This design was run with modified .lib files in place of the original ASAP7 PDK's. Gate delays, capacitances and power were changed (see the excerpt below), so these are not the results of the original ASAP7. The PDK's .lef, .gds and wire RC files are unchanged.

[src/rtl/fifo_param.sv]
// fifo_param: parametrised synchronous FIFO with fill count, programmable
// almost-full / almost-empty thresholds and overflow / underflow pulses.
//
// Build option:
//   FIFO_FWFT_EN  defined   -> first-word-fall-through: data_out shows the head
//                              word combinationally whenever empty == 0.
//                 undefined -> standard mode: data_out is registered and loads
//                              the head word on the edge of an accepted read.
//
// Parameters:
//   DATA_WIDTH  word width in bits (>= 1)
//   DEPTH       number of entries, power of two (>= 2)
//   AF_LEVEL    almost_full  asserts when count >= AF_LEVEL
//   AE_LEVEL    almost_empty asserts when count <= AE_LEVEL
//
// Ports:
//   clk           rising-edge clock
//   rst           asynchronous active-high reset
//   enable        global qualifier for read and write
//   write         write request, data_in sampled on an accepted write
//   data_in       write data
//   read          read request
//   data_out      read data (registered, or head word in FWFT mode)
//   empty         count == 0
//   full          count == DEPTH
//   almost_empty  count <= AE_LEVEL
//   almost_full   count >= AF_LEVEL
//   count         stored words, 0..DEPTH
//   overflow      one-cycle pulse after a rejected write
//   underflow     one-cycle pulse after a rejected read

module fifo_param #(
    parameter int unsigned DATA_WIDTH = 8,
    parameter int unsigned DEPTH      = 16,
    parameter int unsigned AF_LEVEL   = DEPTH - 2,
    parameter int unsigned AE_LEVEL   = 2
) (
    input  logic                        clk,
    input  logic                        rst,
    input  logic                        enable,
    input  logic                        write,
    input  logic [DATA_WIDTH-1:0]       data_in,
    input  logic                        read,
    output logic [DATA_WIDTH-1:0]       data_out,
    output logic                        empty,
    output logic                        full,
    output logic                        almost_empty,
    output logic                        almost_full,
    output logic [$clog2(DEPTH):0]      count,
    output logic                        overflow,
    output logic                        underflow
);

    localparam int unsigned AW = $clog2(DEPTH);
    localparam int unsigned CW = AW + 1;

    // Storage and pointers; pointers wrap naturally since DEPTH is 2**AW.
    logic [DATA_WIDTH-1:0] mem [DEPTH];
    logic [AW-1:0]         wr_ptr;
    logic [AW-1:0]         rd_ptr;

    // Accept / reject decisions for the current cycle.
    logic          wr_ok;
    logic          rd_ok;
    logic          wr_rej;
    logic          rd_rej;
    logic [CW-1:0] count_next;

    // Next-state flag values, registered below so flags move on the same
    // edge as the operation that changes count.
    logic          empty_next;
    logic          full_next;
    logic          almost_empty_next;
    logic          almost_full_next;

    // Request qualification against the current registered flags.
    always_comb begin
        wr_ok  = enable & write & ~full;
        rd_ok  = enable & read  & ~empty;
        wr_rej = enable & write &  full;
        rd_rej = enable & read  &  empty;
    end

    // Fill count update; simultaneous accepted read and write cancel.
    always_comb begin
        count_next = count;
        unique case ({wr_ok, rd_ok})
            2'b10:   count_next = count + CW'(1);
            2'b01:   count_next = count - CW'(1);
            default: count_next = count;
        endcase
    end

    // Flags derived from the post-edge count.
    always_comb begin
        empty_next        = (count_next == CW'(0));
        full_next         = (count_next == CW'(DEPTH));
        almost_empty_next = (32'(count_next) <= AE_LEVEL);
        almost_full_next  = (32'(count_next) >= AF_LEVEL);
    end

    // Array write; contents are deliberately not reset.
    always_ff @(posedge clk) begin
        if (wr_ok) begin
            mem[wr_ptr] <= data_in;
        end
    end

    // Pointers, count, flags and error pulses.
    always_ff @(posedge clk or posedge rst) begin
        if (rst) begin
            wr_ptr       <= '0;
            rd_ptr       <= '0;
            count        <= '0;
            empty        <= 1'b1;
            full         <= 1'b0;
            almost_empty <= 1'b1;
            almost_full  <= (AF_LEVEL == 0);
            overflow     <= 1'b0;
            underflow    <= 1'b0;
        end else begin
            if (wr_ok) begin
                wr_ptr <= wr_ptr + AW'(1);
            end
            if (rd_ok) begin
                rd_ptr <= rd_ptr + AW'(1);
            end
            count        <= count_next;
            empty        <= empty_next;
            full         <= full_next;
            almost_empty <= almost_empty_next;
            almost_full  <= almost_full_next;
            overflow     <= wr_rej;
            underflow    <= rd_rej;
        end
    end

`ifdef FIFO_FWFT_EN
    // Head word shown directly; meaningless while empty.
    assign data_out = mem[rd_ptr];
`else
    // Registered read: load the head word on an accepted read, else hold.
    always_ff @(posedge clk or posedge rst) begin
        if (rst) begin
            data_out <= '0;
        end else if (rd_ok) begin
            data_out <= mem[rd_ptr];
        end
    end
`endif

endmodule

[config.mk]
export PLATFORM = asap7
export DESIGN_NAME = fifo_param
export DESIGN_NICKNAME = d
export VERILOG_FILES = /design/src/rtl/fifo_param.sv
export SDC_FILE = /design/constraint.sdc
export NUM_CORES = 1
export LEC_CHECK = 0
export BC_NLDM_LIB_FILES = /design/modified/asap7sc7p5t_AO_RVT_FF_nldm_211120.lib /design/modified/asap7sc7p5t_INVBUF_RVT_FF_nldm_220122.lib /design/modified/asap7sc7p5t_OA_RVT_FF_nldm_211120.lib /design/modified/asap7sc7p5t_SIMPLE_RVT_FF_nldm_211120.lib /design/modified/asap7sc7p5t_SEQ_RVT_FF_nldm_220123.lib
export BUFFER_PORTS_ARGS = -buffer_cell BUFx2_ASAP7_75t_R
export CAP_MARGIN = 20
export CORE_MARGIN = 1
export CORE_UTILIZATION = 30
export CORNER = BC
export CTS_BUF_LIST = BUFx4_ASAP7_75t_R BUFx8_ASAP7_75t_R
export CTS_CLUSTER_DIAMETER = 10
export DETAILED_ROUTE_END_ITERATION = 12
export PLACE_DENSITY = 0.56
export SKIP_CTS_REPAIR_TIMING = 1
export SLEW_MARGIN = 15
export SYNTH_ARGS = -nofsm -noshare
export SYNTH_HDL_FRONTEND = slang
export SYNTH_SLANG_ARGS = --single-unit
[constraint.sdc]
# times in ps, capacitances in fF
create_clock -name clk -period 830 [get_ports clk]
set_input_delay 83 -clock clk [delete_from_list [all_inputs] [get_ports clk]]
set_output_delay 83 -clock clk [all_outputs]
set_load 1 [all_outputs]
[asap7_excerpts/config.mk]
# Excerpt of asap7/config.mk
# A value set with ?= is a default, which the design's own settings replace.
export DONT_USE_CELLS          = *x1p*_ASAP7* *xp*_ASAP7*
export DONT_USE_CELLS          += SDF* ICG*
export PLACE_DENSITY ?= 0.60
export MIN_ROUTING_LAYER       ?= M2
export MIN_CLK_ROUTING_LAYER   ?= M4
export MAX_ROUTING_LAYER       ?= M7
[asap7_excerpts/tech.lef]
# Excerpt of asap7/lef/asap7_tech_1x_201209.lef
LAYER M1
  TYPE ROUTING ;
  DIRECTION VERTICAL ;
  PITCH 0.036 ;
  WIDTH 0.018 ;
END M1
LAYER M2
  TYPE ROUTING ;
  DIRECTION HORIZONTAL ;
  WIDTH 0.018 ;
  PITCH 0.045 0.036 ;
END M2
LAYER M3
  TYPE ROUTING ;
  DIRECTION VERTICAL ;
  PITCH 0.036 ;
  WIDTH 0.018 ;
END M3
LAYER M4
  TYPE ROUTING ;
  DIRECTION HORIZONTAL ;
  PITCH 0.048 ;
  WIDTH 0.024 ;
END M4
LAYER M5
  TYPE ROUTING ;
  DIRECTION VERTICAL ;
  PITCH 0.048 ;
  WIDTH 0.024 ;
END M5
LAYER M6
  TYPE ROUTING ;
  DIRECTION HORIZONTAL ;
  PITCH 0.064 ;
  WIDTH 0.032 ;
END M6
LAYER M7
  TYPE ROUTING ;
  DIRECTION VERTICAL ;
  PITCH 0.064 ;
  WIDTH 0.032 ;
  TYPE ROUTING ;
  DIRECTION VERTICAL ;
END M7
# Excerpt of asap7/lef/asap7sc7p5t_28_R_1x_220121a.lef
SITE asap7sc7p5t
  CLASS CORE ;
  SIZE 0.054 BY 0.270 ;
END asap7sc7p5t
[asap7_excerpts/setRC.tcl]
# Excerpt of asap7/setRC.tcl
# Resistance in kohm and capacitance in fF, per um of wire. Final timing uses extracted values instead.
set_layer_rc -layer M2 -resistance 4.62311E-02 -capacitance 1.84542E-01
set_layer_rc -layer M3 -resistance 3.63251E-02 -capacitance 1.53955E-01
set_layer_rc -layer M4 -resistance 2.03083E-02 -capacitance 1.89434E-01
set_layer_rc -layer M5 -resistance 1.93005E-02 -capacitance 1.71593E-01
set_layer_rc -layer M6 -resistance 1.18619E-02 -capacitance 1.76146E-01
set_layer_rc -layer M7 -resistance 1.25311E-02 -capacitance 1.47030E-01
set_wire_rc -signal -resistance 3.23151E-02 -capacitance 1.73323E-01
set_wire_rc -clock -resistance 5.13971E-02 -capacitance 1.44549E-01
[asap7_excerpts/modified/cells.lib]
/* modified .lib (not the original values) */
/* Excerpt of the modified library that the flow read. Cells: for some kinds of gate, the type with
   the most instances after synthesis (run 1). Some cells of the worst setup path after layout (run
   1) are included. Some of that path's arcs have their delay table, with only the index points near
   the path's slews and loads. Of an arc's conditions, only those that set its delay on the path are
   kept. Further tables are examples, with their first few index points only. All files have the
   units and conditions of the first. Other cells, attributes and tables are omitted. */
/* /design/modified/asap7sc7p5t_AO_RVT_FF_nldm_211120.lib (modified) */
library (asap7sc7p5t_AO_RVT_FF_nldm_211120) {
  delay_model : table_lookup;
  capacitive_load_unit (1,ff);
  leakage_power_unit : "1pW";
  time_unit : "1ps";
  voltage_unit : "1V";
  nom_voltage : 0.77;
  lu_table_template (delay_template_7x7_x1) {
    variable_1 : input_net_transition;
    variable_2 : total_output_net_capacitance;
  }
  cell (AO21x1_ASAP7_75t_R) {
    area : 0.08748;
    leakage_power () {
      value : 59.0509;
    }
    pin (Y) {
      direction : output;
      function : "(A1 * A2) + (B)";
    }
    pin (A1) {
      direction : input;
      capacitance : 0.861811;
    }
    pin (A2) {
      direction : input;
      capacitance : 0.8815;
    }
    pin (B) {
      direction : input;
      capacitance : 0.881904;
    }
  }
  cell (AO221x1_ASAP7_75t_R) {
    area : 0.1458;
    pin (Y) {
      direction : output;
      function : "(A1 * A2) + (B1 * B2) + (C)";
      timing () {
        related_pin : "B2";
        timing_sense : positive_unate;
        timing_type : combinational;
        when : "(A1 * !A2 * B1 * !C)";
        cell_fall (delay_template_7x7_x1) {
          index_1 ("10, 20, 40");
          index_2 ("0.72, 1.44, 2.88");
          values ( \
            "19.5544, 21.9738, 25.9792", \
            "22.3221, 24.7284, 28.7197", \
            "26.877, 29.3199, 33.3877" \
          );
        }
      }
    }
    pin (A1) {
      direction : input;
      capacitance : 0.728913;
    }
    pin (A2) {
      direction : input;
      capacitance : 0.681395;
    }
    pin (B1) {
      direction : input;
      capacitance : 0.792905;
    }
    pin (B2) {
      direction : input;
      capacitance : 0.747245;
    }
    pin (C) {
      direction : input;
      capacitance : 0.742833;
    }
  }
}
/* /design/modified/asap7sc7p5t_INVBUF_RVT_FF_nldm_220122.lib (modified) */
library (asap7sc7p5t_INVBUF_RVT_FF_nldm_211120) {
  lu_table_template (delay_template_7x7_x1) {
    variable_1 : input_net_transition;
    variable_2 : total_output_net_capacitance;
  }
  cell (BUFx2_ASAP7_75t_R) {
    area : 0.0729;
    leakage_power () {
      value : 55.6663;
    }
    pin (Y) {
      direction : output;
      function : "A";
    }
    pin (A) {
      direction : input;
      capacitance : 0.738614;
    }
  }
  cell (BUFx3_ASAP7_75t_R) {
    area : 0.08748;
    pin (Y) {
      direction : output;
      function : "A";
      timing () {
        related_pin : "A";
        timing_sense : positive_unate;
        timing_type : combinational;
        cell_rise (delay_template_7x7_x1) {
          index_1 ("20, 40, 80, 160");
          index_2 ("46.08, 92.16");
          values ( \
            "79.4551, 136.844", \
            "84.7055, 142.081", \
            "91.6074, 149.184", \
            "100.337, 157.755" \
          );
        }
      }
    }
    pin (A) {
      direction : input;
      capacitance : 0.887697;
    }
  }
  cell (INVx1_ASAP7_75t_R) {
    area : 0.04374;
    leakage_power () {
      value : 15.0035;
    }
    pin (Y) {
      direction : output;
      function : "!A";
      timing () {
        related_pin : "A";
        timing_sense : negative_unate;
        timing_type : combinational;
        cell_rise (delay_template_7x7_x1) {
          index_1 ("5, 10, 20");
          index_2 ("0.72, 1.44, 2.88");
          values ( \
            "4.63325, 6.39499, 9.84474", \
            "5.95176, 7.89517, 11.3294", \
            "7.81771, 10.3991, 14.4669" \
          );
        }
      }
    }
    pin (A) {
      direction : input;
      capacitance : 0.704227;
    }
  }
}
/* /design/modified/asap7sc7p5t_OA_RVT_FF_nldm_211120.lib (modified) */
library (asap7sc7p5t_OA_RVT_FF_nldm_211120) {
  lu_table_template (delay_template_7x7_x1) {
    variable_1 : input_net_transition;
    variable_2 : total_output_net_capacitance;
  }
  power_lut_template (power_template_7x7_x1) {
    variable_1 : input_transition_time;
    variable_2 : total_output_net_capacitance;
  }
  cell (OA211x2_ASAP7_75t_R) {
    area : 0.11664;
    pin (Y) {
      direction : output;
      function : "(A1 * B * C) + (A2 * B * C)";
      timing () {
        related_pin : "B";
        timing_sense : positive_unate;
        timing_type : combinational;
        when : "(A1 * A2 * C)";
        cell_fall (delay_template_7x7_x1) {
          index_1 ("80, 160");
          index_2 ("1.44, 2.88, 5.76");
          values ( \
            "55.0119, 58.4778, 63.9062", \
            "73.7657, 77.6264, 83.515" \
          );
        }
      }
    }
    pin (A1) {
      direction : input;
      capacitance : 0.708927;
    }
    pin (A2) {
      direction : input;
      capacitance : 0.747249;
    }
    pin (B) {
      direction : input;
      capacitance : 0.572492;
    }
    pin (C) {
      direction : input;
      capacitance : 0.585912;
    }
  }
  cell (OA21x2_ASAP7_75t_R) {
    area : 0.10206;
    leakage_power () {
      value : 78.1394;
    }
    pin (Y) {
      direction : output;
      function : "(A1 * B) + (A2 * B)";
      internal_power () {
        related_pin : "B";
        when : "(!A1 * A2)";
        rise_power (power_template_7x7_x1) {
          index_1 ("5, 10");
          index_2 ("1.44, 2.88");
          values ( \
            "0.325017, 0.340058", \
            "0.316185, 0.330228" \
          );
        }
      }
    }
    pin (A1) {
      direction : input;
      capacitance : 0.810048;
    }
    pin (A2) {
      direction : input;
      capacitance : 0.849522;
    }
    pin (B) {
      direction : input;
      capacitance : 0.833581;
    }
  }
}
/* /design/modified/asap7sc7p5t_SIMPLE_RVT_FF_nldm_211120.lib (modified) */
library (asap7sc7p5t_SIMPLE_RVT_FF_nldm_250407) {
  lu_table_template (delay_template_7x7) {
    variable_1 : input_net_transition;
    variable_2 : total_output_net_capacitance;
  }
  power_lut_template (power_template_7x7) {
    variable_1 : input_transition_time;
    variable_2 : total_output_net_capacitance;
  }
  cell (AND2x2_ASAP7_75t_R) {
    area : 0.08748;
    cell_leakage_power : 52.092;
    leakage_power () {
      value : 52.092;
    }
    pin (Y) {
      direction : output;
      function : "(A * B)";
      timing () {
        related_pin : "A";
        timing_sense : positive_unate;
        timing_type : combinational;
        cell_rise (delay_template_7x7) {
          index_1 ("5, 10, 20");
          index_2 ("1.44, 2.88");
          values ( \
            "19.7907, 23.1795", \
            "21.1117, 24.4972", \
            "23.4692, 26.8727" \
          );
        }
      }
    }
    pin (A) {
      direction : input;
      capacitance : 0.627735;
    }
    pin (B) {
      direction : input;
      capacitance : 0.640482;
    }
  }
  cell (FAx1_ASAP7_75t_R) {
    area : 0.20412;
    cell_leakage_power : 104.71;
    leakage_power () {
      value : 104.71;
    }
    pin (CON) {
      direction : output;
      function : "(!A * !B) + (!A * !CI) + (!B * !CI)";
      timing () {
        related_pin : "A";
        timing_sense : negative_unate;
        timing_type : combinational;
        cell_rise (delay_template_7x7) {
          index_1 ("5, 10");
          index_2 ("0.72, 1.44");
          values ( \
            "14.0461, 17.826", \
            "15.4004, 19.193" \
          );
        }
      }
    }
    pin (SN) {
      direction : output;
      function : "(A * B * !CI) + (A * !B * CI) + (!A * B * CI) + (!A * !B * !CI)";
    }
    pin (A) {
      direction : input;
      capacitance : 1.96155;
    }
    pin (B) {
      direction : input;
      capacitance : 2.1523;
    }
    pin (CI) {
      direction : input;
      capacitance : 1.58524;
    }
  }
  cell (NAND2x1_ASAP7_75t_R) {
    area : 0.08748;
    cell_leakage_power : 40.1625;
    leakage_power () {
      value : 40.1625;
    }
    pin (Y) {
      direction : output;
      function : "(!A) + (!B)";
      timing () {
        related_pin : "A";
        timing_sense : negative_unate;
        timing_type : combinational;
        cell_rise (delay_template_7x7) {
          index_1 ("5, 10");
          index_2 ("0.72, 1.44, 2.88");
          values ( \
            "7.83249, 9.85477, 13.7858", \
            "9.48792, 11.5223, 15.4801" \
          );
        }
      }
      internal_power () {
        related_pin : "B";
        rise_power (power_template_7x7) {
          index_1 ("5, 10");
          index_2 ("0.72, 1.44, 2.88");
          values ( \
            "0.359999, 0.393595, 0.424335", \
            "0.32834, 0.357489, 0.391392" \
          );
        }
      }
    }
    pin (A) {
      direction : input;
      capacitance : 1.45662;
    }
    pin (B) {
      direction : input;
      capacitance : 1.45874;
    }
  }
  cell (NOR2x1_ASAP7_75t_R) {
    area : 0.08748;
    cell_leakage_power : 33.9459;
    leakage_power () {
      value : 33.9459;
    }
    pin (Y) {
      direction : output;
      function : "(!A * !B)";
      timing () {
        related_pin : "A";
        timing_sense : negative_unate;
        timing_type : combinational;
        cell_fall (delay_template_7x7) {
          index_1 ("160, 320");
          index_2 ("2.88, 5.76, 11.52");
          values ( \
            "46.3157, 63.7524, 91.0996", \
            "61.4855, 84.0549, 120.104" \
          );
        }
      }
    }
    pin (A) {
      direction : input;
      capacitance : 1.30733;
    }
    pin (B) {
      direction : input;
      capacitance : 1.32503;
    }
  }
  cell (OR4x1_ASAP7_75t_R) {
    area : 0.10206;
    cell_leakage_power : 32.7792;
    leakage_power () {
      value : 32.7792;
    }
    pin (Y) {
      direction : output;
      function : "(A) + (B) + (C) + (D)";
      timing () {
        related_pin : "D";
        timing_sense : positive_unate;
        timing_type : combinational;
        cell_fall (delay_template_7x7) {
          index_1 ("10, 20");
          index_2 ("0.72, 1.44, 2.88");
          values ( \
            "32.3151, 35.852, 41.6355", \
            "34.1677, 37.7144, 43.4976" \
          );
        }
      }
    }
    pin (A) {
      direction : input;
      capacitance : 0.663499;
    }
    pin (B) {
      direction : input;
      capacitance : 0.619781;
    }
    pin (C) {
      direction : input;
      capacitance : 0.618457;
    }
    pin (D) {
      direction : input;
      capacitance : 0.636747;
    }
  }
  cell (TIEHIx1_ASAP7_75t_R) {
    area : 0.04374;
    cell_leakage_power : 0.432423;
    leakage_power () {
      value : 0.432423;
    }
    pin (H) {
      direction : output;
      function : "1";
    }
  }
  cell (XNOR2x2_ASAP7_75t_R) {
    area : 0.16038;
    cell_leakage_power : 83.3571;
    leakage_power () {
      value : 83.3571;
    }
    pin (Y) {
      direction : output;
      function : "(A * B) + (!A * !B)";
      timing () {
        related_pin : "A";
        timing_sense : non_unate;
        timing_type : combinational;
        cell_rise (delay_template_7x7) {
          index_1 ("5, 10");
          index_2 ("1.44, 2.88");
          values ( \
            "28.8221, 31.9738", \
            "30.4281, 33.5873" \
          );
        }
      }
    }
    pin (A) {
      direction : input;
      capacitance : 1.24458;
    }
    pin (B) {
      direction : input;
      capacitance : 1.16649;
    }
  }
}
/* /design/modified/asap7sc7p5t_SEQ_RVT_FF_nldm_220123.lib (modified) */
library (asap7sc7p5t_SEQ_RVT_FF_nldm_220123) {
  lu_table_template (delay_template_7x7) {
    variable_1 : input_net_transition;
    variable_2 : total_output_net_capacitance;
  }
  power_lut_template (passive_power_template_7x1) {
    variable_1 : input_transition_time;
  }
  cell (DFFASRHQNx1_ASAP7_75t_R) {
    area : 0.37908;
    pin (QN) {
      direction : output;
      function : "IQN";
      timing () {
        related_pin : "CLK";
        timing_sense : non_unate;
        timing_type : rising_edge;
        cell_rise (delay_template_7x7) {
          index_1 ("10, 20, 40");
          index_2 ("5.76, 11.52, 23.04");
          values ( \
            "46.0075, 59.2075, 83.7816", \
            "48.1761, 61.3711, 85.9456", \
            "51.3182, 64.5078, 89.0976" \
          );
        }
      }
    }
    pin (CLK) {
      direction : input;
      capacitance : 0.608814;
    }
    pin (D) {
      direction : input;
      capacitance : 0.754349;
    }
    pin (RESETN) {
      direction : input;
      capacitance : 0.97152;
    }
    pin (SETN) {
      direction : input;
      capacitance : 1.409;
    }
    ff (IQN,IQNN) {
      clear : "!SETN";
      clocked_on : "CLK";
      next_state : "!D";
      preset : "!RESETN";
    }
  }
  cell (DFFHQNx1_ASAP7_75t_R) {
    area : 0.2916;
    leakage_power () {
      value : 73.842;
    }
    pin (QN) {
      direction : output;
      function : "IQN";
    }
    pin (CLK) {
      direction : input;
      capacitance : 0.631632;
      internal_power () {
        when : "(!D * !QN)";
        fall_power (passive_power_template_7x1) {
          index_1 ("5, 10, 20");
          values ( \
            "0.686142, 0.680603, 0.675674" \
          );
        }
      }
    }
    pin (D) {
      direction : input;
      capacitance : 0.751833;
    }
    ff (IQN,IQNN) {
      clocked_on : "CLK";
      next_state : "!D";
    }
  }
}
(results with the modified .lib)
* Word level (Yosys, flattened, before mapping)
Memories as Yosys holds them, arrays and structs flattened. A register that Yosys moved wholly into a read port is not among the register bits.
Index checks and enable logic that the tools add are counted.
** Word-level totals
- Register bits after elaboration :: 19
- Memory bits (writable) :: 128
- Input port bits :: 13
- Output and inout port bits :: 19
- Memories :: 1
** Memory list
- mem :: words 16, bits a word 8, read ports 1, clocked after Yosys merged registers in 1, wr ports 1, RTL line 58 : logic [DATA_WIDTH-1:0] mem [DEPTH];
** Operators by class
- Add/subtract/negate cells :: 4
- Magnitude comparators :: 2
- Eq/ne operators :: 3
- Muxes and demuxes :: 3
- Bitwise gates (word level) :: 8
- Reduce and logical (&&, ||, !) cells :: 1
** Operator list (count)
- case mux 5 bit (2 select lines) :: 1
- adder 4 x 1 -> 4 bit (second input constant) :: 2
- AND 1 bit :: 6
- adder 5 x 1 -> 5 bit (second input constant) :: 1
- == test 5 bit (second input constant) :: 1
- greater-or-equal comparator 5 x 4 -> 1 bit (second input constant) :: 1
- <= comparator 5 x 2 -> 1 bit (second input constant) :: 1
- logical NOT 5 bit :: 1
- subtractor 5 x 1 -> 5 bit (second input constant) :: 1
- == test 2 x 1 -> 1 bit (second input constant) :: 1
- == test 2 bit (second input constant) :: 1
- two-way mux 1 bit :: 2
- inverter 1 bit :: 2

* Depth between registers and ports, before layout
Gate-level depths: netlist (run 1).
- Word-level depth :: 5
- Mapped depth :: 10
- Depth with buffers taken out :: 9

* Worst setup path after synthesis (run 1)
Ideal clock, no wire load.
- Kind :: input to register
- Start point :: in enable
- End point :: reg full
- Arrival time :: 296.9 ps
- Setup slack :: 521.0 ps
- Cell stages on the path :: 8
- Cells stage by stage :: BUFx6f NAND3x2 NOR2x2 FAx1 AND5x1 NOR2x1 XNOR2x2 AND4x2
** Between the ends
- Longest elaborated chain between the ends :: 5
** Ends and longest elaborated chain
- start: declaration :: RTL line 40 : input logic enable,
- AND 1 bit (on tied branches) (2 in series) :: RTL line 79, 78
- == test 2 x 1 -> 1 bit / == test 2 bit (equally long branches) :: RTL line 87 : unique case ({wr_ok, rd_ok})
- case mux 5 bit (2 select lines) * :: RTL line 87
- == test 5 bit * :: RTL line 97 : full_next = (count_next == CW'(DEPTH));
- named net full_next :: RTL line 72 : logic full_next;
- end signal: assignment :: RTL line 130 : full <= full_next;
- end: declaration :: RTL line 46 : output logic full,
Mark *: on every way through the listed nets, which the timed path passes. The rest lies on a longest branch.
A chain may end at the register's enable or synchronous reset.

* The excerpt's cells in the synthesized netlist (run 1)
** Instances and area
- NAND2x1 :: count 137, area of all instances 11.985 µm²
- DFFHQNx1 :: count 128, area of all instances 37.325 µm²
- OA21x2 :: count 91, area of all instances 9.287 µm²
- INVx1 :: count 83, area of all instances 3.630 µm²
- OA211x2 :: count 58, area of all instances 6.765 µm²
- AO21x1 :: count 57, area of all instances 4.986 µm²
- NOR2x1 :: count 47, area of all instances 4.112 µm²
- DFFASRHQNx1 :: count 27, area of all instances 10.235 µm²
- BUFx2 :: count 26, area of all instances 1.895 µm²
- AND2x2 :: count 20, area of all instances 1.750 µm²
- OR4x1 :: count 12, area of all instances 1.225 µm²
- BUFx3 :: count 12, area of all instances 1.050 µm²
- XNOR2x2 :: count 7, area of all instances 1.123 µm²
- AO221x1 :: count 5, area of all instances 0.729 µm²
- FAx1 :: count 1, area of all instances 0.204 µm²
- TIEHIx1 :: count 1, area of all instances 0.044 µm²
- types not in the excerpt (28) :: count 93, area of all instances 12.101 µm²
- total :: count 805, area of all instances 108.446 µm²

* Worst setup path after layout (run 1), arc by arc
Loads are pin plus wire capacitance. Wire resistance can move a delay away from a plain table lookup.
** Launch
- Kind :: register to register
- Launch clock arrival :: 92.3 ps
** Arcs
- DFFASRHQNx1 :: arc CLK to QN, edge in and out rise to rise, wire delay to the input 0.0 ps, input slew 21.9 ps, fanout 11, output load 9.69 fF, arc delay 56.6 ps, arrival at the output 148.9 ps
- BUFx3 :: arc A to Y, edge in and out rise to rise, wire delay to the input 0.4 ps, input slew 56.0 ps, fanout 49, output load 59.36 fF, arc delay 87.7 ps, arrival at the output 237.0 ps
- NOR2x1 :: arc A to Y, edge in and out rise to fall, wire delay to the input 29.9 ps, input slew 209.5 ps, fanout 8, output load 6.36 fF, arc delay 72.7 ps, arrival at the output 339.6 ps
- OA211x2 :: arc B to Y, edge in and out fall to fall, wire delay to the input 1.4 ps, input slew 92.5 ps, fanout 1, output load 1.72 fF, arc delay 58.6 ps, arrival at the output 399.6 ps
- OR4x1 :: arc D to Y, edge in and out fall to fall, wire delay to the input 0.3 ps, input slew 16.0 ps, fanout 1, output load 1.74 fF, arc delay 38.0 ps, arrival at the output 438.0 ps
- AO221x1 :: arc B2 to Y, edge in and out fall to fall, wire delay to the input 0.4 ps, input slew 19.2 ps, fanout 1, output load 0.85 fF, arc delay 22.5 ps, arrival at the output 460.9 ps
** End of the path
- Arrival time :: 461.0 ps
- Required time :: 916.6 ps
- Setup slack :: 455.6 ps

(results with the modified .lib)
==> results of run 1 <==
-- flip-flops by register name (all words and copies together) (netlist names) --
register and flops:
almost_empty 1, rd_ptr 4, almost_full 1, underflow 1, count 5, empty 1, overflow 1, full 1
data_out 8, wr_ptr 4, mem 128
-- cells in the final DEF (no fill, tap or decap), types with 6 or more instances in the layout --
cell type	instances
AND2x2	20
AND3x1	7
AO21x1	57
AO21x2	6
AO32x1	6
BUFx2	31
BUFx8	18
DFFASRHQNx1	27
DFFHQNx1	128
INVx1	85
NAND2x1	137
NOR2x1	47
OA211x2	58
OA21x2	91
OAI21x1	6
OR3x1	12
OR4x1	12
TIEHIx1	27
XNOR2x2	7
-- metrics by stage --
step,hold slack [ps],instance area (um^2)
after CTS,23.6,114
after global placement,42.8,110
after global routing,20.7,114
final,26.4,114
after detailed placement,42.6,110
after floorplan,42.0,110
-- worst max path at each step --
stage	depth (start not counted)	startpoint	endpoint	slack (ps)
global placement	8	enable	full	453
CTS	5	rd_ptr[0]	data_out[4]	474
floorplan	8	enable	full	521
global route	5	rd_ptr[0]	data_out[4]	445
detailed placement	8	enable	full	450
finish	5	rd_ptr[0]	data_out[4]	456
-- power groups by stage --
stage               logic, mW  clock network (mW)  registers [mW]
floorplan               0.706                   0           0.610
global placement        0.745                   0           0.645
detailed placement      0.747                   0           0.644
CTS                     0.750               0.230           0.633
global route            0.778               0.238           0.643
finish                  0.748               0.227           0.633
-- per-layer routing --
metal  wire (um)  part of all wire [%]  GRT usage (%)
M7             0                     0              0
M6             0                     0              0
M5            42                   1.9           1.44
M4           128                   5.9           1.38
M3          1050                    48           12.0
M2           949                    44           14.9
-- critical path: cells and delay by family (launching register included) --
kind / cells / cell delay, ps
AOI/OAI and AO/OA: 2 / 81
and+or+nand+nor: 2 / 111
DFF: 1 / 57
buffers and inverters: 1 / 88
-- area by class of cell --
cell class / instances / share of cell area (%)
clock buffers: 19 / 2.84
clock inverters: 13 / 1.30
inverters: 85 / 3.28
multi-input cells: 504 / 44.3
flip-flops and latches: 155 / 41.6
well taps: 140 / 3.57
tie cells: 27 / 1.03
repair buffers: 33 / 2.13
-- logic make-up after synthesis --
family	Yosys count
AND/OR/NAND/NOR	259
XOR/XNOR	10
adder cells (fa/ha/maj)	1
flip-flops	155
AO/OA/AOI/OAI	234
buffers and inverters	145
other	1
==> results by group, run 1 <==
Outcome
  • Run status: complete, no violations

Yosys
  • FF+latch count, synth: about 160
  • Area share of the largest cell type after synthesis: ~34%
  • Synthesized-area fraction occupied by adder cells: less than 1%
  • Count of distinct cell types in the synthesized netlist: 44
  • Leading cell type by number of instances after synthesis: NAND2x1
  • Synthesized area per cell: approximately 0.13 um^2
  • Ys Warns: 1
  • Combinational family with the most area after synthesis: compound AO/OA/AOI/OAI gates
  • Seq/Total Area, Yosys: ~44%
  • Area fraction in compound gates after synthesis: a little under a quarter
  • Combined area of all synthesized cells: 108 um^2
  • Xor and xnor area share after synthesis: roughly 1.5%
  • Biggest area contributors in the synthesized netlist: DFFHQNx1, NAND2x1, DFFASRHQNx1, OA21x2, OA211x2
  • Synth async-reset ratio: ~17%
  • Largest area contributor in the synthesized netlist: DFFHQNx1
  • Post-synthesis share of cell area spent on and, or, nand and nor gates: ~22%
  • Post-synth top cells: NAND2x1, DFFHQNx1, OA21x2
  • Primary flip-flop cell chosen by synthesis mapping: DFFHQNx1
  • Cells after Synth: 805

Worst setup path
  • Longest individual stage delay on the worst path: between 80 and 90 ps
  • Startpoint type of the worst setup path: flop
  • Critical Setup Path Class: flop to flop
  • Origin of the critical flop-to-flop path: rd_ptr[0]
  • Critical-path top delay cell: BUFx3
  • Length in cells of the worst reg-to-reg path: 5
  • R2r endpoint: data_out[4]
  • Maximum fanout along the worst path: between 40 and 50
  • Register-to-Register Setup Slack: about 460 ps
  • Required time at the worst-slack endpoint: approximately 920 ps
  • Crit path capture type: flop
  • Critical Path, Cell by Cell: BUFx3 -> NOR2x1 -> OA211x2 -> OR4x1 -> AO221x1
  • Data arrival time of the critical path: roughly 460 ps

Cells and area
  • Multi-input gate area in the final layout: about 50 um^2
  • Final-layout fill cell count: about 1,600
  • Antenna diode count: 0
  • Area taken by flip-flops and latches: between 40 and 50 um^2
  • Layout Nets: 837
  • Non-filler cells, final: 976
  • Synthesis-to-finish area growth: 5.50%
  • Final Util: between 30% and 40%
  • Share of cells above drive strength 1: a little under a third

Power
  • Power per Cell Area: between 10,000 and 15,000 nW/um^2
  • Post-layout power: ~1.6 mW
  • Sequential Power Share: around 39%
  • Net switching power: approximately 0.6 mW
  • Switching share of total power: a little under two fifths
  • Reported leakage power: between 30 and 40 nW
  • Peak VDD IR: approximately 2.7 mV
  • Cell internal pwr: 1.01 mW
  • Clock network fraction of total power: 14.1%
  • Fraction of power consumed by combinational cells: 46.5%

Clock tree
  • Clock slew at reported path FFs: around 23 ps
  • Worst-Skew Late Latency: 95 ps
  • Number of sinks handled by clock tree synthesis: 155
  • Clk buf depth: 2
  • Total number of H-tree levels: 4
  • Clock tree from TritonCTS: done
  • Buffer type at the clock tree root: BUFx4
  • Cts bufs inserted: 17

Global routing
  • Global-route wire length before repair: 3330 um
  • Gr ovfl total: 0
  • Number of global-route vias before repair: slightly above 6,000
  • Total GRT Usage: around 6%
  • Maximum number of pins on one net before global-route repair: 53

Timing
  • Final period util: ~45%
  • Sum of negative setup slack: 0 ps
  • Normalized max-slew margin: about 30%
  • Unrepaired setup endpoints after global routing: no
  • Achievable Freq: approximately 2700 MHz
  • Setup skew after layout: between 7 and 8 ps
  • Worst-Margin Slew: 225 ps
  • Final setup fails: 0
  • Final Hold Viols: 0
  • Final critical delay including setup and external delays: roughly 370 ps
  • Final count of pins violating max slew: 0
  • Final WS setup: 456 ps

Hold path
  • Class of the tightest hold or removal check: primary input to flop
  • Number of cells on the worst hold path: 2
  • Hold Crit Start: read
  • Endpoint with the worst hold slack: underflow

Place
  • Routability Congestion: about 0.56
  • Setup slack at placement: ~450 ps
  • Hpwl dp: 1440 um
  • Total instance count after detailed placement: approximately 940
  • Total of buffers placed on input and output ports: 31

Routing
  • Post-DR vias/cell: roughly 7.0
  • Routed wire per std cell: approximately 2.2 um
  • Number of nets with antenna violations after routing: 0
  • Iteration-0 DRC count of the detailed router: ~110
  • Wire length after detailed routing: 2170 um
  • Number of design rule violations left after detail routing: 0
  • Routed via count: a little under 7,000
  • First-pass DRT Iterations: 3

Floorplanning
  • Initial core utilization: between 30 and 40%
  • Standard-cell rows: 70
  • I/O pin cnt: 32
  • Overall die height: ~21 um
  • Die Area: 442 um^2
  • Die Wd: between 20 and 25 um
  • Placeable core region: 358 um^2

Job
  • Max-cap violations: 0
No activity file was read; power rests on OpenSTA's default activity.
==> run 2: changes to the inputs <==
Settings changed: ABC_AREA set to 1.
Clock period 830 ps to 360 ps, I/O delays scaled along.
(results with the modified .lib)
==> results by group, run 2 <==
Routing
  • Routed wire per std cell: roughly 2.4 um
  • Wire length after detailed routing: 2450 um
  • Post-DR vias/cell: about 7
  • Number of design rule violations left after detail routing: 0
  • First-pass DRT Iterations: 4
  • Total M4 wirelength after detailed routing: ~140 um
  • Wl on M2: 1050 um
  • Number of nets with antenna violations after routing: 0
  • M3 WL post-DR: roughly 1200 um
  • Iteration-0 DRC count of the detailed router: between 200 and 250
  • Routed via count: ~7,000

Worst setup path
  • Required time at the worst-slack endpoint: approximately 450 ps
  • Startpoint type of the worst setup path: flop
  • Critical-path top delay cell: INVx1
  • WP buf/inv: 2
  • Kind of cell adding the most delay to the critical path: buffers and inverters
  • Critical Setup Path Class: flop to flop
  • Maximum fanout along the worst path: 25
  • Crit path capture type: flop
  • Data arrival time of the critical path: between 300 and 400 ps
  • Critical Path, Cell by Cell: INVx2 -> NOR2x2 -> INVx1 -> OA21x2 -> OA21x2 -> AOI21x1 -> AOI21x1 -> AOI22x1
  • Longest individual stage delay on the worst path: ~52 ps

Cells and area
  • Final-layout fill cell count: 1,661
  • Commonest non-fill, non-tap cell in the layout: DFFHQNx1
  • Largest registers: mem: 128 flops, data_out: 8 flops, count: 5 flops
  • Synthesis-to-finish area growth: 9.11%
  • Flip-flop count of the largest register after layout: 128
  • Share of cells above drive strength 1: roughly a quarter
  • Final Util: roughly 33%
  • Layout Nets: between 800 and 900
  • Highest-count cells in the layout ignoring fill and taps: DFFHQNx1, AO21x1, INVx1, OA21x2, NAND2x1
  • Antenna diode count: 0
  • Final std cell area, no fill: approximately 120 um^2
  • Largest register by flop count: mem

Yosys
  • Cells after Synth: between 800 and 900
  • Count of distinct cell types in the synthesized netlist: 29
  • Seq/Total Area, Yosys: a little over two fifths
  • Primary flip-flop cell chosen by synthesis mapping: DFFHQNx1
  • Synthesized area per cell: around 0.13 um^2
  • FF+latch count, synth: 155
  • Combined area of all synthesized cells: 108 um^2
  • Synth async-reset ratio: between 15 and 20%
  • Leading cell type by number of instances after synthesis: DFFHQNx1
  • Ys Warns: 1
  • Area share of the largest cell type after synthesis: 34.5%
  • Largest area contributor in the synthesized netlist: DFFHQNx1
  • Post-synth top cells: DFFHQNx1, AO21x1, INVx1
  • Biggest area contributors in the synthesized netlist: DFFHQNx1, AO21x1, DFFASRHQNx1, OA21x2, NAND2x1

Floorplanning
  • Overall die height: around 21 um
  • Initial core utilization: about 30%
  • Standard-cell rows: 70
  • Die Wd: 21.0 um
  • Die Area: 441 um^2
  • Placeable core region: 358 um^2
  • I/O pin cnt: 32

Timing
  • Final critical delay including setup and external delays: between 200 and 300 ps
  • Setup skew after layout: ~6 ps
  • Normalized max-slew margin: between 40% and 50%
  • Sum of negative setup slack: 0 ps
  • Final period util: 80.8%
  • Final count of pins violating max slew: 0
  • Final setup fails: 0
  • Achievable Freq: 3440 MHz
  • Unrepaired setup endpoints after global routing: no
  • Final Hold Viols: 0
  • Worst-Margin Slew: 165 ps

Global routing
  • Maximum number of pins on one net before global-route repair: 43
  • Number of global-route vias before repair: around 6,300
  • Total GRT Usage: 6.82%
  • Gr ovfl total: 0
  • Global-route wire length before repair: between 3000 and 4000 um

Power
  • Clock network fraction of total power: 14.0%
  • Net switching power: around 1.5 mW
  • Switching share of total power: around two fifths
  • Fraction of power consumed by combinational cells: about half
  • Post-layout power: between 3 and 4 mW
  • Peak VDD IR: 6.20 mV
  • Sequential Power Share: between 30% and 40%
  • Power per Cell Area: 30,700 nW/um^2
  • Reported leakage power: between 30 and 40 nW
  • Cell internal pwr: about 2.1 mW

Place
  • Hpwl dp: between 1500 and 2000 um
  • Routability Congestion: roughly 0.56
  • Total of buffers placed on input and output ports: 31
  • Placed Instance Area: approximately 110 um^2

Job
  • Max-cap violations: 0

Clock tree
  • Buffer type at the clock tree root: BUFx4
  • Worst-Skew Late Latency: between 90 and 100 ps
  • Total number of H-tree levels: 4
  • Clock tree from TritonCTS: done
  • Cts bufs inserted: 17
  • Clock slew at reported path FFs: between 20 and 25 ps
  • Clk buf depth: 2
  • Number of sinks handled by clock tree synthesis: between 150 and 200

Outcome
  • Run status: complete, no violations

Hold path
  • Class of the tightest hold or removal check: primary input to flop
==> run 2: final timing paths <==
| check | startpoint | endpoint | slack (ps) | cells after the start |
|---|---|---|---|---|
| max | rd_ptr[0] | data_out[2] | 69 | 8 |
| min | data_in[0] | mem[7][0] | 4 | 3 |
| max reg2reg | rd_ptr[0] | data_out[2] | 69 | 8 |
| min reg2reg | data_out[0] | data_out[0] | 34 | 1 |
| max in group asynchronous | rst | data_out[1] | 271 | 5 |
| min in group asynchronous | rst | count[0] | 10 | 4 |
==> run 2: final cells by class <==
cell class / instances / area (um^2) / area share (%)
timing repair buffer: 67 / 5.29 / 4.48
multi-input combinational: 504 / 51.6 / 43.7
tap: 140 / 4.08 / 3.45
clock buffer: 17 / 2.90 / 2.45
inverter: 99 / 4.36 / 3.69
clock inverter: 14 / 1.18 / 0.999
tie: 27 / 1.18 / 0.999
sequential: 155 / 47.6 / 40.2
==> run 2: worst reg2reg max path, stage delays in order, from the launching register on <==
cell and delay (ps):
DFFASRHQNx1 43, INVx2 48, NOR2x2 45, INVx1 52, OA21x2 36, OA21x2 20
AOI21x1 9, AOI21x1 15, AOI22x1 14
==> run 2: power by group through the flow <==
stage | logic, mW | registers (mW) | clock network (mW)
after floorplan | 1.61 | 1.33 | 0
after global placement | 1.75 | 1.39 | 0
after detailed placement | 1.75 | 1.39 | 0
after CTS | 1.76 | 1.36 | 0.511
after global routing | 1.83 | 1.38 | 0.531
final | 1.76 | 1.36 | 0.507
==> run 2: logic make-up (layout without fill, tap and decap cells) <==
family	count (synthesis)	after routing	synth area share (%)
AOI/OAI and AO/OA	310	310	29.8
adders and majority gates	1	1	0.188
DFF	155	155	43.9
other	1	27	0.0404
xor gates and xnor gates	7	7	1.04
buffers and inverters	150	197	8.38
and+or+nand+nor	186	186	16.7
==> run 2: stage by stage <==
stage,setup WS (ps),instances,hold slack [ps]
floorplan,77.5,836,32.1
global placement,50.3,971,33.8
detailed placement,47.2,971,34.1
CTS,73.2,1002,-30.3
global route,63.5,1023,0.770
finish,69.2,1023,4.02
==> run 2: metal layers <==
metal	up-vias	global-route usage [%]	part of all wire [%]
M7	-	0	0
M6	0	0	0
M5	0	1.67	2.1
M4	50	1.34	5.6
M3	286	13.9	49
M2	4041	16.3	43
M1	2772	-	-
==> run 3: changes to the inputs <==
Settings changed: PLACE_DENSITY 0.56 to 0.57.
Clock period 360 ps to 250 ps, I/O delays scaled along.
(results with the modified .lib)
==> results by group, run 3 (same netlist as run 2, synthesis figures left out) <==
Outcome
  • Run status: complete, no violations

Hold path
  • Class of the tightest hold or removal check: primary input to flop

Worst setup path
  • Critical Path, Cell by Cell: NOR2x1 -> NAND2x2 -> OA21x2
  • Startpoint type of the worst setup path: flop
  • Critical-path top delay cell: NAND2x2
  • Crit path capture type: flop
  • Register-to-Register Setup Slack: approximately 3.5 ps
  • Maximum fanout along the worst path: 16
  • Longest individual stage delay on the worst path: approximately 70 ps
  • Required time at the worst-slack endpoint: between 300 and 400 ps
  • Data arrival time of the critical path: ~330 ps
  • Critical Setup Path Class: flop to flop

Routing
  • Routed via count: 7,469
  • First-pass DRT Iterations: 4
  • Wire length after detailed routing: between 2000 and 2500 um
  • Post-DR vias/cell: between 6 and 7
  • Number of nets with antenna violations after routing: 0
  • Number of design rule violations left after detail routing: 0
  • Iteration-0 DRC count of the detailed router: 150
  • Routed wire per std cell: around 2.3 um

Cells and area
  • Largest registers: mem: 128 flops, data_out: 8 flops, count: 5 flops
  • Final Util: 35.2%
  • Antenna diode count: 0
  • Flip-flop count of the largest register after layout: between 100 and 150
  • Share of cells above drive strength 1: 30.1%
  • Largest register by flop count: mem
  • Commonest non-fill, non-tap cell in the layout: DFFHQNx1
  • Synthesis-to-finish area growth: 16.3%
  • Multi-input gate area in the final layout: between 50 and 60 um^2
  • Highest-count cells in the layout ignoring fill and taps: DFFHQNx1, AO21x1, INVx1, OA21x2, NAND2x1
  • Final-layout fill cell count: ~1,700
  • Area taken by flip-flops and latches: approximately 48 um^2
  • Layout Nets: 934

Timing
  • Final Hold Viols: 0
  • Worst-Margin Slew: 129 ps
  • Normalized max-slew margin: 59.6%
  • Final count of pins violating max slew: 0
  • Final period util: 98.6%
  • Final critical delay including setup and external delays: 246 ps
  • Achievable Freq: 4060 MHz
  • Sum of negative setup slack: 0 ps
  • Final setup fails: 0
  • Unrepaired setup endpoints after global routing: yes
  • Setup skew after layout: 6.88 ps

Global routing
  • M2 demand-to-capacity share in global routing: around 16%
  • M4 track demand over resource: approximately 1.5%
  • Global Route M3 Usage: between 10% and 20%
  • Global-route wire length before repair: ~3600 um
  • Gr ovfl total: 0
  • Routing layer with the top usage in global route: M2
  • Maximum number of pins on one net before global-route repair: 25
  • Total GRT Usage: roughly 6.7%
  • Number of global-route vias before repair: approximately 6,400

Power
  • Reported leakage power: about 41 nW
  • Power per Cell Area: about 43,000 nW/um^2
  • Post-layout power: 5.40 mW
  • Peak VDD IR: between 9 and 10 mV

Clock tree
  • Number of sinks handled by clock tree synthesis: approximately 160
  • Clk buf depth: 2
  • Worst-Skew Late Latency: 97 ps
  • Buffer type at the clock tree root: BUFx4
  • Clock slew at reported path FFs: ~24 ps
  • Total number of H-tree levels: 4
  • Cts bufs inserted: 17
  • Clock tree from TritonCTS: done

Floorplanning
  • I/O pin cnt: 32
  • Standard-cell rows: 70
  • Die Wd: 21.0 um
  • Die Area: 441 um^2
  • Overall die height: 21.0 um
  • Placeable core region: 358 um^2
  • Initial core utilization: between 30% and 40%

Job
  • Max-cap violations: 0

Place
  • Total of buffers placed on input and output ports: 31
  • Routability Congestion: between 0.5 and 0.6
  • Hpwl dp: ~1700 um
run 3: cell count changes in the layout (fill, tap and decap cells not counted), moves of 2 or more:
| cell | before | now |
|---|---|---|
| BUFx3 | 13 | 32 |
| CKINVDCx8 | 0 | 2 |
| INVx6 | 2 | 0 |
| INVx4 | 4 | 1 |
| BUFx6f | 3 | 20 |
| INVx1 | 99 | 94 |
| INVx3 | 2 | 0 |
| BUFx2 | 51 | 64 |
| INVx2 | 3 | 6 |
| CKINVDCx5p33 | 0 | 5 |
| CKINVDCx10 | 0 | 2 |
run 3: cell type report:
class | instances | area share [%]
clock buffers | 17 | 2.30
clock inverters | 15 | 2.96
multi-input cells | 504 | 41.1
flip-flops and latches | 155 | 37.7
repair buffers | 116 | 8.24
well taps | 140 | 3.24
tie cells | 27 | 0.937
inverters | 99 | 3.51
run 3: critical path, delay by kind of cell (launching register included):
family           cells  cell delay, ps
AND/OR/NAND/NOR      2             137
flip-flops           1              52
AO/OA/AOI/OAI        1              32
run 3: path summary, 6_finish.rpt:
path / start / end / cells past startpoint
worst max register to register: wr_ptr[0] / mem[9][5] / 3
max in group asynchronous: rst / count[1] / 6
min in group asynchronous: rst / data_out[1] / 5
worst min-delay path: data_in[7] / mem[12][7] / 4
worst max-delay path: wr_ptr[0] / mem[9][5] / 3
worst min register to register: data_out[2] / data_out[2] / 1
run 3: metrics by stage:
stage	cells	hold WS [ps]	cell area (um^2)	worst slack, ps
finish	1073	6.96	126	3.54
global route	1073	2.04	126	-2.64
CTS	1037	-36.6	123	4.40
detailed placement	1005	34.8	117	-12.9
global placement	1005	34.6	117	-9.45
floorplan	836	31.6	110	-24.5
run 3: report_power, final:
group	leakage (nW)	internal, mW	switching (mW)
clock network	2.31	0.333	0.507
registers	10.7	1.58	0.359
logic	28.3	1.26	1.37
run 3: layer usage:
| metal | wire, um | up-vias |
|---|---|---|
| M4 | 133 | 43 |
| M2 | 1070 | 4247 |
| M7 | 0 | - |
| M1 | - | 2870 |
| M6 | 0 | 0 |
| M5 | 43 | 0 |
| M3 | 1200 | 309 |
